===== src/rtl/mic_array_pkg.sv =====
// -----------------------------------------------------------------------------
// mic_array_pkg
//   Shared definitions for the mic-array TDM slice serializer.
//   - DEF_NUM_CH / DEF_SAMPLE_W / DEF_SLICE_W : default array geometry
//   - tdm_state_e : serializer FSM states (IDLE, SEND)
//   - slice_lsb() : bit position, inside a packed frame, of the LSB of the
//                   slice emitted at a given frame index (MSB-first within a
//                   channel, channel 0 first).
// -----------------------------------------------------------------------------
package mic_array_pkg;

   localparam int DEF_NUM_CH   = 2;
   localparam int DEF_SAMPLE_W = 16;
   localparam int DEF_SLICE_W  = 4;

   typedef enum logic {
      ST_IDLE = 1'b0,
      ST_SEND = 1'b1
   } tdm_state_e;

   // Frame index idx selects channel idx/slices and slice idx%slices of that
   // channel. Slice 0 is the most significant SLICE_W bits of the sample, so
   // its LSB sits slice_w below the top of the channel field.
   function automatic int slice_lsb(input int idx,
                                    input int slices,
                                    input int sample_w,
                                    input int slice_w);
      int ch;
      int s;
      ch = idx / slices;
      s  = idx % slices;
      return ch * sample_w + sample_w - (s + 1) * slice_w;
   endfunction

endpackage : mic_array_pkg


===== src/rtl/tdm_frame_buffer.sv =====
// -----------------------------------------------------------------------------
// tdm_frame_buffer
//   Frame storage for the serializer: an active frame (being emitted) and a
//   one-deep pending frame (waiting), plus the input handshake and the sticky
//   overrun flag.
//
//   Handshake: a frame transfers on a rising edge where in_valid_i and
//   in_ready_o are both 1. in_ready_o depends only on registered state (the
//   pending slot being free), never on in_valid_i in the same cycle.
//
// Ports
//   clk, rst        clock, asynchronous active-high reset
//   in_data_i       packed frame offered by the producer
//   in_valid_i      frame offered this cycle
//   in_ready_o      pending slot free, an offered frame will be accepted
//   sending_i       serializer is in SEND
//   frame_end_i     serializer is emitting the last slice this edge
//   overrun_clr_i   clears the sticky overrun flag
//   accept_o        handshake completes on this edge
//   active_o        frame currently being emitted
//   overrun_o       sticky: a frame was offered while in_ready_o was 0
// -----------------------------------------------------------------------------
module tdm_frame_buffer #(
   parameter int FRAME_W = 32
) (
   input  logic               clk,
   input  logic               rst,
   input  logic [FRAME_W-1:0] in_data_i,
   input  logic               in_valid_i,
   output logic               in_ready_o,
   input  logic               sending_i,
   input  logic               frame_end_i,
   input  logic               overrun_clr_i,
   output logic               accept_o,
   output logic [FRAME_W-1:0] active_o,
   output logic               overrun_o
);

   logic [FRAME_W-1:0] active_q, active_d;
   logic [FRAME_W-1:0] pend_q, pend_d;
   logic               pend_full_q, pend_full_d;
   logic               overrun_q, overrun_d;

   assign in_ready_o = !pend_full_q;
   assign accept_o   = in_valid_i && !pend_full_q;
   assign active_o   = active_q;
   assign overrun_o  = overrun_q;

   always_comb begin
      active_d    = active_q;
      pend_d      = pend_q;
      pend_full_d = pend_full_q;

      if (!sending_i) begin
         // Idle: a new frame goes straight to active, pending stays free.
         if (accept_o) begin
            active_d = in_data_i;
         end
      end else if (frame_end_i) begin
         // Last slice leaves this edge. A waiting frame takes over; otherwise
         // a frame arriving right now is treated as if it had been waiting,
         // so either way the next edge emits slice 0 with no bubble. Both
         // cannot happen together because a full pending blocks accept_o.
         if (pend_full_q) begin
            active_d    = pend_q;
            pend_d      = '0;
            pend_full_d = 1'b0;
         end else if (accept_o) begin
            active_d = in_data_i;
         end
      end else if (accept_o) begin
         pend_d      = in_data_i;
         pend_full_d = 1'b1;
      end

      // Set has priority over clear so a coincident overrun is never lost.
      overrun_d = overrun_q;
      if (in_valid_i && !in_ready_o) begin
         overrun_d = 1'b1;
      end else if (overrun_clr_i) begin
         overrun_d = 1'b0;
      end
   end

   always_ff @(posedge clk or posedge rst) begin
      if (rst) begin
         active_q    <= '0;
         pend_q      <= '0;
         pend_full_q <= 1'b0;
         overrun_q   <= 1'b0;
      end else begin
         active_q    <= active_d;
         pend_q      <= pend_d;
         pend_full_q <= pend_full_d;
         overrun_q   <= overrun_d;
      end
   end

endmodule : tdm_frame_buffer


===== src/rtl/tdm_slice_serializer.sv =====
// -----------------------------------------------------------------------------
// tdm_slice_serializer
//   Takes a frame of NUM_CH parallel PCM samples and emits it on a narrow bus,
//   one SLICE_W-bit slice per clock, channel 0 first, MSB slice first. Each
//   slice carries its channel index and start/end-of-frame markers. A one
//   frame pending buffer allows gapless back-to-back frames; frames offered
//   while that buffer is full are dropped and flagged on the sticky overrun.
//
//   Handshake: in_data/in_valid transfer on a rising edge with in_ready=1.
//   in_ready is driven from registers only. The output side has no
//   backpressure: out_valid marks each cycle that carries a slice.
//
// Ports
//   clk          system clock
//   rst          asynchronous active-high reset
//   in_data      packed frame, channel c at [c*SAMPLE_W +: SAMPLE_W]
//   in_valid     frame offered this cycle
//   in_ready     frame will be accepted (pending slot free)
//   out_valid    out_slice holds a valid slice
//   out_slice    current slice
//   out_ch       channel index of the current slice
//   out_sof      first slice of a frame
//   out_eof      last slice of a frame
//   overrun      sticky: a frame was offered while in_ready=0
//   overrun_clr  clears overrun (a coincident new overrun wins)
// -----------------------------------------------------------------------------
module tdm_slice_serializer
   import mic_array_pkg::*;
#(
   parameter  int NUM_CH   = DEF_NUM_CH,
   parameter  int SAMPLE_W = DEF_SAMPLE_W,
   parameter  int SLICE_W  = DEF_SLICE_W,
   localparam int CH_W     = (NUM_CH > 1) ? $clog2(NUM_CH) : 1,
   localparam int FRAME_W  = NUM_CH * SAMPLE_W
) (
   input  logic               clk,
   input  logic               rst,
   input  logic [FRAME_W-1:0] in_data,
   input  logic               in_valid,
   output logic               in_ready,
   output logic               out_valid,
   output logic [SLICE_W-1:0] out_slice,
   output logic [CH_W-1:0]    out_ch,
   output logic               out_sof,
   output logic               out_eof,
   output logic               overrun,
   input  logic               overrun_clr
);

   localparam int SLICES    = SAMPLE_W / SLICE_W;
   localparam int FRAME_LEN = NUM_CH * SLICES;
   localparam int IDX_W     = (FRAME_LEN > 1) ? $clog2(FRAME_LEN) : 1;

   // Geometry checks at elaboration.
   if (SAMPLE_W % SLICE_W != 0) begin : g_bad_slice_w
      $error("tdm_slice_serializer: SAMPLE_W (%0d) must be a multiple of SLICE_W (%0d)",
             SAMPLE_W, SLICE_W);
   end
   if (NUM_CH < 2) begin : g_bad_num_ch
      $error("tdm_slice_serializer: NUM_CH (%0d) must be at least 2", NUM_CH);
   end

   tdm_state_e         state_q, state_d;
   logic [IDX_W-1:0]   idx_q, idx_d;

   logic               out_valid_q, out_valid_d;
   logic [SLICE_W-1:0] out_slice_q, out_slice_d;
   logic [CH_W-1:0]    out_ch_q, out_ch_d;
   logic               out_sof_q, out_sof_d;
   logic               out_eof_q, out_eof_d;

   logic               sending;
   logic               frame_end;
   logic               accept;
   logic [FRAME_W-1:0] active;

   assign sending   = (state_q == ST_SEND);
   assign frame_end = sending && (idx_q == IDX_W'(FRAME_LEN - 1));

   tdm_frame_buffer #(
      .FRAME_W (FRAME_W)
   ) u_buf (
      .clk           (clk),
      .rst           (rst),
      .in_data_i     (in_data),
      .in_valid_i    (in_valid),
      .in_ready_o    (in_ready),
      .sending_i     (sending),
      .frame_end_i   (frame_end),
      .overrun_clr_i (overrun_clr),
      .accept_o      (accept),
      .active_o      (active),
      .overrun_o     (overrun)
   );

   // ---------------------------------------------------------------------
   // State register
   // ---------------------------------------------------------------------
   always_ff @(posedge clk or posedge rst) begin
      if (rst) begin
         state_q <= ST_IDLE;
         idx_q   <= '0;
      end else begin
         state_q <= state_d;
         idx_q   <= idx_d;
      end
   end

   // ---------------------------------------------------------------------
   // Next state
   // ---------------------------------------------------------------------
   always_comb begin
      state_d = state_q;
      case (state_q)
         ST_IDLE: begin
            if (accept) begin
               state_d = ST_SEND;
            end
         end
         ST_SEND: begin
            // Stay in SEND across a frame boundary whenever another frame is
            // ready (waiting in pending or arriving on this very edge).
            if (frame_end && !in_ready) begin
               state_d = ST_SEND;
            end else if (frame_end && !accept) begin
               state_d = ST_IDLE;
            end
         end
         default: state_d = ST_IDLE;
      endcase

      // The counter only ever wraps through this explicit reload; in IDLE it
      // rests at 0 so the first SEND edge emits slice 0.
      if (sending && !frame_end) begin
         idx_d = IDX_W'(int'(idx_q) + 1);
      end else begin
         idx_d = '0;
      end
   end

   // ---------------------------------------------------------------------
   // Output decode: in SEND, slice idx of the active frame is registered
   // onto the outputs on the next edge. Outside SEND everything reads 0.
   // ---------------------------------------------------------------------
   always_comb begin
      out_valid_d = 1'b0;
      out_slice_d = '0;
      out_ch_d    = '0;
      out_sof_d   = 1'b0;
      out_eof_d   = 1'b0;
      if (sending) begin
         out_valid_d = 1'b1;
         out_slice_d = SLICE_W'(active >> slice_lsb(int'(idx_q), SLICES, SAMPLE_W, SLICE_W));
         out_ch_d    = CH_W'(int'(idx_q) / SLICES);
         out_sof_d   = (idx_q == '0);
         out_eof_d   = frame_end;
      end
   end

   always_ff @(posedge clk or posedge rst) begin
      if (rst) begin
         out_valid_q <= 1'b0;
         out_slice_q <= '0;
         out_ch_q    <= '0;
         out_sof_q   <= 1'b0;
         out_eof_q   <= 1'b0;
      end else begin
         out_valid_q <= out_valid_d;
         out_slice_q <= out_slice_d;
         out_ch_q    <= out_ch_d;
         out_sof_q   <= out_sof_d;
         out_eof_q   <= out_eof_d;
      end
   end

   assign out_valid = out_valid_q;
   assign out_slice = out_slice_q;
   assign out_ch    = out_ch_q;
   assign out_sof   = out_sof_q;
   assign out_eof   = out_eof_q;

endmodule : tdm_slice_serializer


===== config.mk =====
export PLATFORM = asap7
export DESIGN_NAME = tdm_slice_serializer
export DESIGN_NICKNAME = d
export VERILOG_FILES = /design/src/rtl/mic_array_pkg.sv /design/src/rtl/tdm_frame_buffer.sv /design/src/rtl/tdm_slice_serializer.sv
export SDC_FILE = /design/constraint.sdc
export NUM_CORES = 1
export LEC_CHECK = 0
export BUFFER_PORTS_ARGS = -buffer_cell BUFx2_ASAP7_75t_R
export CAP_MARGIN = 20
export CORE_MARGIN = 1
export CORE_UTILIZATION = 45
export CORNER = BC
export CTS_CLUSTER_DIAMETER = 20
export DETAILED_ROUTE_END_ITERATION = 8
export GPL_TIMING_DRIVEN = 0
export PLACE_DENSITY = 0.66
export SYNTH_ARGS = -nofsm -noshare
export SYNTH_HDL_FRONTEND = slang
export SYNTH_SLANG_ARGS = --single-unit

===== constraint.sdc =====
# times in ps, capacitances in fF
create_clock -name clk -period 266 [get_ports clk]
set_input_delay 13.3 -clock clk [delete_from_list [all_inputs] [get_ports clk]]
set_output_delay 13.3 -clock clk [all_outputs]
set_load 0.5 [all_outputs]

==> qor.txt, run 1 <==
Simple-Gate Fraction of Synth Area = 5.31%
Die area = 171 µm²
Area Growth Syn to Fin = 30.2%
Wire length per cell = 1.80 µm
CP arrival = 239 ps
Fin. Hold Viols = 0
Most frequent cells in the layout = BUFx2, INVx1, DFFASRHQNx1, TIEHIx1, AO22x1
Synthesized instance count = 365
Slowest CP cell = DFFASRHQNx1
Hold path cells = 4
Syn avg cell area = 0.151 µm²
Largest net degree at the start of global routing = 30
Row count = 40
Later-pin clock latency in the skew report = 47 ps
Commonest non-fill, non-tap cell in the layout = BUFx2
CTS tree = built
CTS H-tree depth = 3
CTS Buf Count = 9
Slew headroom = 70.9%
Clock net sink count = 78
Combinational share of power = 49.2%
Dpl hpwl = 830 µm
Ant. Diodes = 0
WHS Endpoint = u_buf.pend_q[24]
Synth unique cells = 22
Initial Util = 46.4%
Critical Path Sink Type = register
Area leader, netlist = DFFASRHQNx1
Largest vdd supply drop = 0.0133 V
Fill count = 657
Switch Pwr = 0.945 mW
Least-Margin Pin Slew = 93.0 ps
Setup crit start = idx_q[2]
Vias = 4213
Status = finished clean
DRT iter0 DRCs = 169
Worst-path clk slew = 19 ps
Final Skew = 2.68 ps
Worst reg2reg setup slack = 60 ps
Gr ovfl total = 0
Max-Cap Viols = 0
Port Buffers = 45
Via density = 6.42
XOR/XNOR Fraction of Synth Area = 0.291%
Sw Share = 39.0%
Syn. warnings = 1
Critical R2R Capture = u_buf.active_o[31]
CTS Root Cell = BUFx4
Post-synthesis adder-cell area fraction = 0%
Vias in the first global route = 3952
Setup TNS = 0 ps
Finish-stage setup viols = 0
Wire length on M3 = 593 µm
Pwr/cell area = 33700 nW/µm²
Pint = 1.48 mW
RSZ-0062 raised after global routing = no
Time the worst path needs with I/O delays and setup = 206 ps
Sequential area share after synthesis = 53.6%
Yosys top cell area share = 53.6%
R2R depth = 5
CP max stage delay = 60 ps
Share of layout cells above drive strength 1 = 33.0%
Die W = 13.1 µm
Largest family of logic cells by synthesized area = compound AO/OA/AOI/OAI gates
Period utilization = 77.3%
Sequential power share = 37.7%
Synthesized area = 55.2 µm²
GRT Total Usage = 8.86%
Clk pwr share = 13.1%
Register Area = 29.6 µm²
Critical R2R Launch = idx_q[2]
Min-delay worst type = in -> reg
Crit path launch type = register
Core ar. = 119 µm²
First-pass GRT wire length = 1900 µm
Critical hold path startpoint = in_data[24]
WL final = 1180 µm
Nets = 607
Max Buffers Root-to-Sink = 2
Ranking of synthesized cells by area = DFFASRHQNx1, AOI22x1, AO22x1, INVx1, AO32x1
M2 WL = 443 µm
Crit-path cells = OR3x1 > NAND2x2 > OAI21x1 > BUFx6f > AOI22x1
Compound-cell area share of the yosys netlist = 29.1%
Multi-input logic area = 19.1 µm²
Die height = 13.1 µm
Largest fanout on the critical path = 10
Max Slew Vio Count = 0
Fmax = 4860 MHz
Setup bufs post-CTS = 0
Req. time, crit path = 299 ps
Pwr Total = 2.42 mW
DRC Markers = 0
Critical path class = reg -> reg
#FFs+latches synth = 78
Smallest hold slack = 1.69 ps
CTS resizes = 0
Routed Antenna Nets = 0
M4 wire length = 97 µm
Leak = 29.6 nW
1st-pass router iterations = 4
# IOs = 46
Final GP Congestion = 0.544
timing repair:
item	4_1_cts	5_1_grt
endpoints found under the setup margin	0	0
endpoints found under the hold margin	87	2
hold buffers	69	2
stage by stage:
stage	setup WS [ps]	cell area, µm²	cells	util (%)
6_report	60.4	71.9	656	60.4
5_1_grt	53.4	71.9	656	60.4
3_3_place_gp	62.8	64.2	567	53.9
3_5_place_dp	66.5	64.8	569	54.5
4_1_cts	62.7	71.7	654	60.3
2_1_floorplan	81.3	58.6	442	-
power by group through the flow:
| stage | sequential (mW) | clock, mW | combinational (mW) |
|---|---|---|---|
| 6_report | 0.913 | 0.318 | 1.19 |
| 5_1_grt | 0.925 | 0.333 | 1.25 |
| 4_1_cts | 0.912 | 0.320 | 1.19 |
| 3_5_place_dp | 0.924 | 0 | 1.16 |
| 3_3_place_gp | 0.926 | 0 | 1.14 |
| 2_1_floorplan | 0.903 | 0 | 0.996 |
worst max path at each step:
| stage | cells past startpoint | slack (ps) | to |
|---|---|---|---|
| floorplan | 6 | 81 | u_buf.active_o[17] |
| global placement | 2 | 63 | u_buf.pend_q[7] |
| detailed placement | 5 | 66 | u_buf.active_o[1] |
| CTS | 5 | 63 | u_buf.active_o[2] |
| global route | 5 | 53 | u_buf.active_o[31] |
| finish | 5 | 60 | u_buf.active_o[31] |
sequential cells by signal, summed over array words and instances, names as in the netlist:
name and count:
out_valid 1, out_ch 1, out_slice 4, u_buf.pend_q 32
u_buf.pend_full_q 1, out_eof 1, out_sof 1, idx_q 3
u_buf.active_o 32, sending 1, u_buf.overrun_o 1
critical path: cells and delay by family (launching register included):
kind / cells / cell delay [ps]
compound gates: 2 / 41
flops: 1 / 60
simple gates: 2 / 58
buf+inv: 1 / 26
kinds of logic after synthesis:
kind of cell | Yosys count
AND/OR/NAND/NOR | 32
AO/OA/AOI/OAI | 129
XOR/XNOR | 1
buffers and inverters | 124
flip-flops | 78
other | 1
cell type report:
cell class / instances / share of cell area, %
sequential: 78 / 41.1
timing repair buffer: 118 / 12.7
inverter: 97 / 5.94
tie: 78 / 4.75
multi-input combinational: 162 / 26.6
tap: 80 / 3.24
clock buffer: 12 / 2.17
clock inverter: 4 / 0.446
buffer: 27 / 3.06
synth_stat cells:
| master | instances |
|---|---|
| AO32x1 | 32 |
| AOI22x1 | 32 |
| NAND2x2 | 1 |
| DFFASRHQNx1 | 78 |
| BUFx2 | 23 |
| OR3x1 | 3 |
| TIEHIx1 | 1 |
| OAI21x1 | 1 |
| INVx1 | 96 |
| INVx2 | 1 |
| AO22x1 | 33 |
| AO21x1 | 10 |
| NOR3x1 | 1 |
| NAND2x1 | 19 |
| NOR2x1 | 2 |
| AND2x2 | 4 |
| OA211x2 | 12 |
| BUFx6f | 3 |
| OA21x2 | 9 |
| AND3x1 | 2 |
| BUFx3 | 1 |
| XOR2x2 | 1 |
metal layers:
| metal | up-vias | global-route usage, % | share of wire [%] |
|---|---|---|---|
| M6 | 0 | 0 | 0.17 |
| M7 | - | 0 | 0 |
| M1 | 1583 | - | - |
| M3 | 228 | 18.0 | 50 |
| M5 | 2 | 3.32 | 3.7 |
| M2 | 2361 | 20.5 | 38 |
| M4 | 39 | 1.71 | 8.2 |
Power figures use the tool's default switching activity.
==> run 2, diff against run 1 <==
Settings changed: ABC_AREA set to 1, PLACE_DENSITY 0.66 to 0.67.
Clock period 266 ps to 165 ps, I/O delays scaled along.
==> qor.txt, run 2 <==
Status = finished, violations left
Failing checks = setup timing
1st-pass router iterations = 4 (unchanged)
Min-delay worst type = in -> async
Routed Antenna Nets = 0 (unchanged)
Req. time, crit path = 198 ps (-101 ps)
Final GP Congestion = 0.532 (-2.3%)
Synthesized instance count = 464 (+27%)
Area leader, netlist = DFFASRHQNx1
Row count = 44 (+10%)
Time the worst path needs with I/O delays and setup = 176 ps (-29.2 ps)
Main synth FF type = DFFASRHQNx1
Die height = 14.2 µm (+8.8%)
Synth async-reset ratio = 100% (unchanged)
Later-pin clock latency in the skew report = 48 ps (about the same)
Vias = 4790 (+14%)
Gr ovfl total = 0 (unchanged)
#FFs+latches synth = 78 (unchanged)
DRC Markers = 0 (unchanged)
Max-Cap Viols = 0 (unchanged)
Leak = 48.0 nW (+62%)
Worst path depth = 7 (+2)
Crit path top cell by count = NAND2x2
Smallest hold slack = 1.22 ps (-0.467 ps)
Largest net degree at the start of global routing = 29 (-3.3%)
Period utilization = 107% (+30 points)
WL final = 1400 µm (+18%)
Vias in the first global route = 4659 (+18%)
Clock net sink count = 78 (unchanged)
Most common cell in the netlist = DFFASRHQNx1
Buffers plus inverters on the worst setup path = 2 (+1)
Nets = 753 (+24%)
CP max stage delay = 47 ps (-13 ps)
Finish-stage setup viols = 65 (+65)
Register Area = 29.6 µm² (unchanged)
Dpl hpwl = 977 µm (+18%)
Family with the most delay on the worst path = simple AND/OR/NAND/NOR gates
Max Slew Vio Count = 0 (unchanged)
Synth unique cells = 21 (-4.5%)
Die W = 14.2 µm (+8.8%)
First-pass GRT wire length = 2230 µm (+18%)
CP arrival = 209 ps (-30 ps)
Share of layout cells above drive strength 1 = 37.0% (+4.0 points)
Pwr/cell area = 59000 nW/µm² (+75%)
RSZ-0062 raised after global routing = yes
Syn avg cell area = 0.145 µm² (-4.2%)
Wire length per cell = 1.73 µm (-4.0%)
CTS Root Cell = BUFx4
Worst-path clk slew = 18 ps (about the same)
Initial Util = 46.6% (+0.20 points)
Fin. Hold Viols = 0 (unchanged)
Setup crit start = sending
Max Buffers Root-to-Sink = 2 (unchanged)
Critical R2R Launch = sending
Fill count = 735 (+12%)
Final core utilization = 63.3% (+2.8 points)
Synth top cells by count = DFFASRHQNx1, AOI21x1, NAND2x1, INVx1, OAI21x1
CTS H-tree depth = 3 (unchanged)
Multi-input logic area = 33.2 µm² (+74%)
Fmax = 5670 MHz (+17%)
CTS Buf Count = 9 (unchanged)
Port Buffers = 45 (unchanged)
Die area = 202 µm² (+18%)
Sequential area share after synthesis = 44.0% (-9.6 points)
Ant. Diodes = 0 (unchanged)
Yosys top cell area share = 44.0% (-9.6 points)
Ranking of synthesized cells by area = DFFASRHQNx1, AOI21x1, OAI21x1, NAND3x1, NAND2x1
Crit-path cells = BUFx6f > NOR2x2 > NAND2x2 > NAND2x2 > NAND2x2 > BUFx6f > OAI21x1
Critical path class = reg -> reg
Final Skew = 3.49 ps (+0.815 ps)
Slowest CP cell = DFFASRHQNx1
Slew headroom = 67.6% (-3.3 points)
# IOs = 46 (unchanged)
Critical Path Sink Type = register
Least-Margin Pin Slew = 104 ps (+10.5 ps)
Synthesized area = 67.3 µm² (+22%)
Commonest non-fill, non-tap cell in the layout = BUFx2
Syn. warnings = 1 (unchanged)
Largest vdd supply drop = 0.0201 V (+50%)
DRT iter0 DRCs = 49 (-71%)
Via density = 5.92 (-7.8%)
Most frequent cells in the layout = BUFx2, DFFASRHQNx1, TIEHIx1, AOI21x1, NAND2x1
Area Growth Syn to Fin = 35.7%
R2R depth = 7 (+2)
Core ar. = 144 µm² (+21%)
Largest fanout on the critical path = 7 (-3)
Crit path launch type = register
CTS tree = built
GRT Total Usage = 8.95% (+0.086 points)
Final worst slack = -11.4 ps (-71.8 ps)
-- run 2: changes by cell type in the layout (fill, tap and decap cells not counted), moves of 10 or more --
cell | previous run | this run
AOI21x1 | 0 | 73
INVx1 | 95 | 46
OAI21x1 | 1 | 49
NOR2x1 | 2 | 43
BUFx3 | 1 | 35
NAND2x1 | 19 | 52
AO22x1 | 33 | 1
AO32x1 | 32 | 0
AOI22x1 | 32 | 0
NAND3x1 | 0 | 32
OR2x2 | 0 | 32
BUFx6f | 3 | 20
OA211x2 | 12 | 0
BUFx2 | 139 | 129
-- run 2: final cells by class --
type,instances,area share (%)
plain buffers,29,4.47
clock buffers,15,1.88
inverters,51,2.65
multi-input cells,304,36.4
flip-flops and latches,78,32.4
well taps,88,2.81
tie cells,78,3.74
repair buffers,166,15.6
-- run 2: per-stage QoR --
stage	instances	TNS (ps)	cell area [µm²]	setup WS, ps	power [mW]
2_1_floorplan	541	-217	71.2	-7.19	3.86
3_3_place_gp	674	-4110	77.0	-39.3	4.19
3_5_place_dp	676	-1331	77.7	-30.0	4.22
4_1_cts	787	-372	87.9	-10.9	5.08
5_1_grt	809	-772	91.3	-15.1	5.60
6_report	809	-526	91.3	-11.4	5.39
-- run 2: final timing paths --
kind / slack, ps / end
max: -11 / u_buf.pend_q[10]
min: 1 / u_buf.active_o[21]
max reg2reg: -11 / u_buf.pend_q[10]
min reg2reg: 40 / u_buf.pend_q[3]
max in group asynchronous: 76 / u_buf.pend_q[15]
min in group clk: 2 / u_buf.pend_q[17]
-- run 2: routing by layer --
layer | vias to the layer above | routed length, µm | GRT usage, %
M7 | - | 0 | 0
M6 | 0 | 0 | 0
M5 | 0 | 48 | 3.03
M4 | 43 | 118 | 2.02
M3 | 243 | 702 | 18.0
M2 | 2603 | 528 | 20.6
M1 | 1901 | - | -
-- run 2: repair_timing --
item | in CTS | in global routing
hold buffers | 73 | 4
setup endpoints to repair | 66 | 70
cloned | 4 | 6
gates resized for setup | 39 | 31
endpoints found under the hold margin | 92 | 4
setup buffers | 20 | 13
pin swaps | 3 | 7
-- run 2: where the power goes --
group          switching, mW  total, mW  internal (mW)
Clock                  0.232      0.480          0.248
Sequential             0.210       1.44           1.23
Combinational           1.97       3.47           1.49
-- run 2: logic make-up (layout without fill, tap and decap cells) --
kind of cell | count (synthesis) | in the layout | share of synthesized area, %
simple gates | 177 | 177 | 27.0
compound gates | 127 | 127 | 21.9
buf+inv | 81 | 261 | 7.00
flops | 78 | 78 | 44.0
other cells | 1 | 78 | 0.0650
-- run 2: worst reg2reg max path, stage delays in order (launching register included) --
cell and delay [ps]:
DFFASRHQNx1 47, BUFx6f 19, NOR2x2 14, NAND2x2 16
NAND2x2 14, NAND2x2 16, BUFx6f 22, OAI21x1 13
==> run 3, diff against run 2 <==
Settings changed: SETUP_SLACK_MARGIN set to 50.0, SYNTH_HIERARCHICAL set to 1, SYNTH_MINIMUM_KEEP_SIZE set to 0.
==> qor.txt, run 3 <==
Status = finished, violations left
Failing checks = setup timing
Largest vdd supply drop = 0.0138 V (-31%)
Vias = 4958 (+3.5%)
Final instance area = 91.2 µm² (-0.14%)
Vias in the first global route = 4851 (+4.1%)
Synthesized instance count = 491 (+5.8%)
Final worst slack = -28.4 ps (-17.0 ps)
Largest family of logic cells by synthesized area = simple AND/OR/NAND/NOR gates
Critical R2R Launch = idx_q[0]
Compound-cell area share of the yosys netlist = 21.0% (-0.96 points)
1st-pass router iterations = 2 (-2)
End point of the critical path = u_buf/active_o[21]
DRT iter0 DRCs = 138 (+180%)
Die W = 14.2 µm (-0.11%)
DRC Markers = 0 (unchanged)
M4 wire length = 93 µm (-21%)
Ant. Diodes = 0 (unchanged)
Core ar. = 144 µm² (unchanged)
Largest fanout on the critical path = 10 (+3)
Dpl hpwl = 962 µm (-1.5%)
Die height = 14.2 µm (-0.11%)
Synth top cells by count = NAND2x1, OAI21x1, DFFASRHQNx1, NOR2x1, INVx1
# IOs = 46 (unchanged)
Sequential power share = 27.4% (+0.6 points)
Final Skew = 2.66 ps (-0.835 ps)
Nets = 781 (+3.7%)
Critical path class = reg -> reg
Synthesized area = 67.1 µm² (-0.26%)
Ranking of synthesized cells by area = DFFASRHQNx1, OAI21x1, NAND2x1, NOR2x1, AOI21x1
Time the worst path needs with I/O delays and setup = 193 ps (+17.0 ps)
Slew headroom = 28.8% (-39 points)
Yosys top cell area share = 44.1% (+0.11 points)
CTS Buf Count = 9 (unchanged)
Wire length on M3 = 690 µm (-1.7%)
Critical R2R Capture = u_buf/active_o[21]
CTS H-tree depth = 3 (unchanged)
GRT Total Usage = 8.83% (-0.12 points)
Most frequent cells in the layout = BUFx2, OAI21x1, NAND2x1, DFFASRHQNx1, TIEHIx1
Pwr/cell area = 53700 nW/µm² (-9.1%)
Max Slew Vio Count = 0 (unchanged)
Main synth FF type = DFFASRHQNx1
Clock net sink count = 78 (unchanged)
Row count = 44 (unchanged)
Smallest hold slack = 2.96 ps (+1.73 ps)
M2 WL = 531 µm (+0.57%)
Leak = 48.4 nW (+0.87%)
Later-pin clock latency in the skew report = 47 ps (about the same)
Min-delay worst type = in -> async
Port Buffers = 45 (unchanged)
Placed cell areas = 76.8 µm² (-1.1%)
R2R depth = 9 (+2)
Routed Antenna Nets = 0 (unchanged)
Die area = 202 µm² (-0.22%)
Finish-stage setup viols = 66 (+1.5%)
Synth unique cells = 23 (+9.5%)
Req. time, crit path = 199 ps (about the same)
RSZ-0062 raised after global routing = yes
Pwr Total = 4.89 mW (-9.2%)
Max Buffers Root-to-Sink = 2 (unchanged)
Via density = 5.92 (about the same)
Worst-path clk slew = 18 ps (about the same)
Worst reg2reg setup slack = -28 ps (-17 ps)
Commonest non-fill, non-tap cell in the layout = BUFx2
Clk pwr share = 11.7% (+2.8 points)
Period utilization = 117% (+10 points)
Crit path launch type = register
Largest net degree at the start of global routing = 67 (+130%)
Multi-input logic area = 32.8 µm² (-1.4%)
Sw Share = 44.9% (about the same)
Initial Util = 46.5% (-0.12 points)
Sequential area share after synthesis = 44.1% (+0.11 points)
Pint = 2.70 mW (-9.3%)
Syn avg cell area = 0.137 µm² (-5.7%)
Setup crit start = idx_q[0]
Register Area = 29.6 µm² (unchanged)
#FFs+latches synth = 78 (unchanged)
CP arrival = 227 ps (+18 ps)
Critical Path Sink Type = register
Most common cell in the netlist = NAND2x1
Wire length per cell = 1.61 µm (-6.8%)
Fin. Hold Viols = 0 (unchanged)
CTS tree = built
Area Growth Syn to Fin = 35.9%
XOR/XNOR Fraction of Synth Area = 0% (unchanged)
Final GP Congestion = 0.557 (+4.8%)
WL final = 1350 µm (-3.5%)
Synth async-reset ratio = 100% (unchanged)
Least-Margin Pin Slew = 228 ps (+124 ps)
CTS Root Cell = BUFx4
Simple-Gate Fraction of Synth Area = 26.1% (-0.91 points)
Max-Cap Viols = 0 (unchanged)
Switch Pwr = 2.20 mW (-9.1%)
Post-synthesis adder-cell area fraction = 0% (unchanged)
Gr ovfl total = 0 (unchanged)
Share of layout cells above drive strength 1 = 33.5% (-3.6 points)
Syn. warnings = 33 (+32)
First-pass GRT wire length = 2220 µm (-0.63%)
Fmax = 5170 MHz (-8.8%)
Area leader, netlist = DFFASRHQNx1
Combinational share of power = 60.9% (-3.4 points)
Fill count = 738 (+0.41%)
==> run 3: cell types whose count changed after synthesis, moves of 9 or more <==
cell / before / now
AND3x1: 1 / 17
AOI21x1: 73 / 31
BUFx2: 21 / 12
INVx1: 50 / 66
NAND2x1: 52 / 94
NAND3x1: 33 / 2
NOR2x1: 46 / 68
OAI21x1: 49 / 83
OR2x2: 32 / 0
==> run 3: what timing repair did <==
item / in CTS / in global routing
pin swaps: 11 / 10
gates resized for setup: 52 / 19
endpoints found under the setup margin: 85 / 86
hold endpoints to repair: 77 / 0
gates cloned: 5 / 0
setup buffers: 26 / 4
hold buffers: 87 / 0
==> run 3: how the worst min path moves through the flow <==
stage	start	endpoint	slack, ps
global route	rst	out_sof	2
global placement	in_data[12]	u_buf/pend_q[12]	25
CTS	rst	out_slice[2]	2
finish	rst	out_sof	3
detailed placement	in_data[18]	u_buf/pend_q[18]	25
floorplan	rst	idx_q[0]	9
==> run 3: worst max-delay path: stages (launching register included) <==
cell and delay (ps):
DFFASRHQNx1 48, BUFx6f 16, NOR2x2 8, AND2x4 18, BUFx3 14, BUFx6f 12, NOR2x2 15, BUFx6f 21
AOI21x1 11, NOR2x1 8
==> run 3: logic make-up (layout without fill, tap and decap cells) <==
logic type | count (synthesis) | after routing
and+or+nand+nor | 192 | 192
DFF | 78 | 78
AOI/OAI and AO/OA | 122 | 122
buffers and inverters | 97 | 280
other | 2 | 78
==> run 3: cell type report <==
| type | instances | share of cell area, % |
|---|---|---|
| tie cells | 78 | 3.74 |
| inverters | 71 | 3.74 |
| clock inverters | 1 | 0.0800 |
| repair buffers | 167 | 14.6 |
| flip-flops and latches | 78 | 32.4 |
| multi-input cells | 314 | 36.0 |
| well taps | 88 | 2.81 |
| plain buffers | 26 | 4.38 |
| clock buffers | 15 | 2.29 |
==> run 3: power groups by stage <==
stage,Combinational [mW],Clock (mW),Sequential [mW]
after floorplan,2.15,0,1.35
after global routing,3.11,0.595,1.36
after detailed placement,2.44,0,1.37
after global placement,2.41,0,1.36
after CTS,2.87,0.576,1.34
final,2.98,0.572,1.34
==> run 3: per-stage QoR <==
step                util, %  TNS, ps  setup WS [ps]  std cells
finish                 63.2    -1627          -28.4        838
global route           63.2    -1996          -33.7        838
CTS                    62.2    -1465          -26.3        834
detailed placement     53.2    -3415          -64.8        700
global placement       53.2    -3252          -62.2        700
floorplan                 -    -2185          -44.7        567
==> run 3: per-layer routing <==
metal	track usage (%)	part of all wire, %	up-vias
M1	-	-	1949
M2	20.2	39	2750
M3	18.1	51	220
M4	2.09	6.9	39
M5	2.59	2.4	0
M6	0	0	0
M7	0	0	-
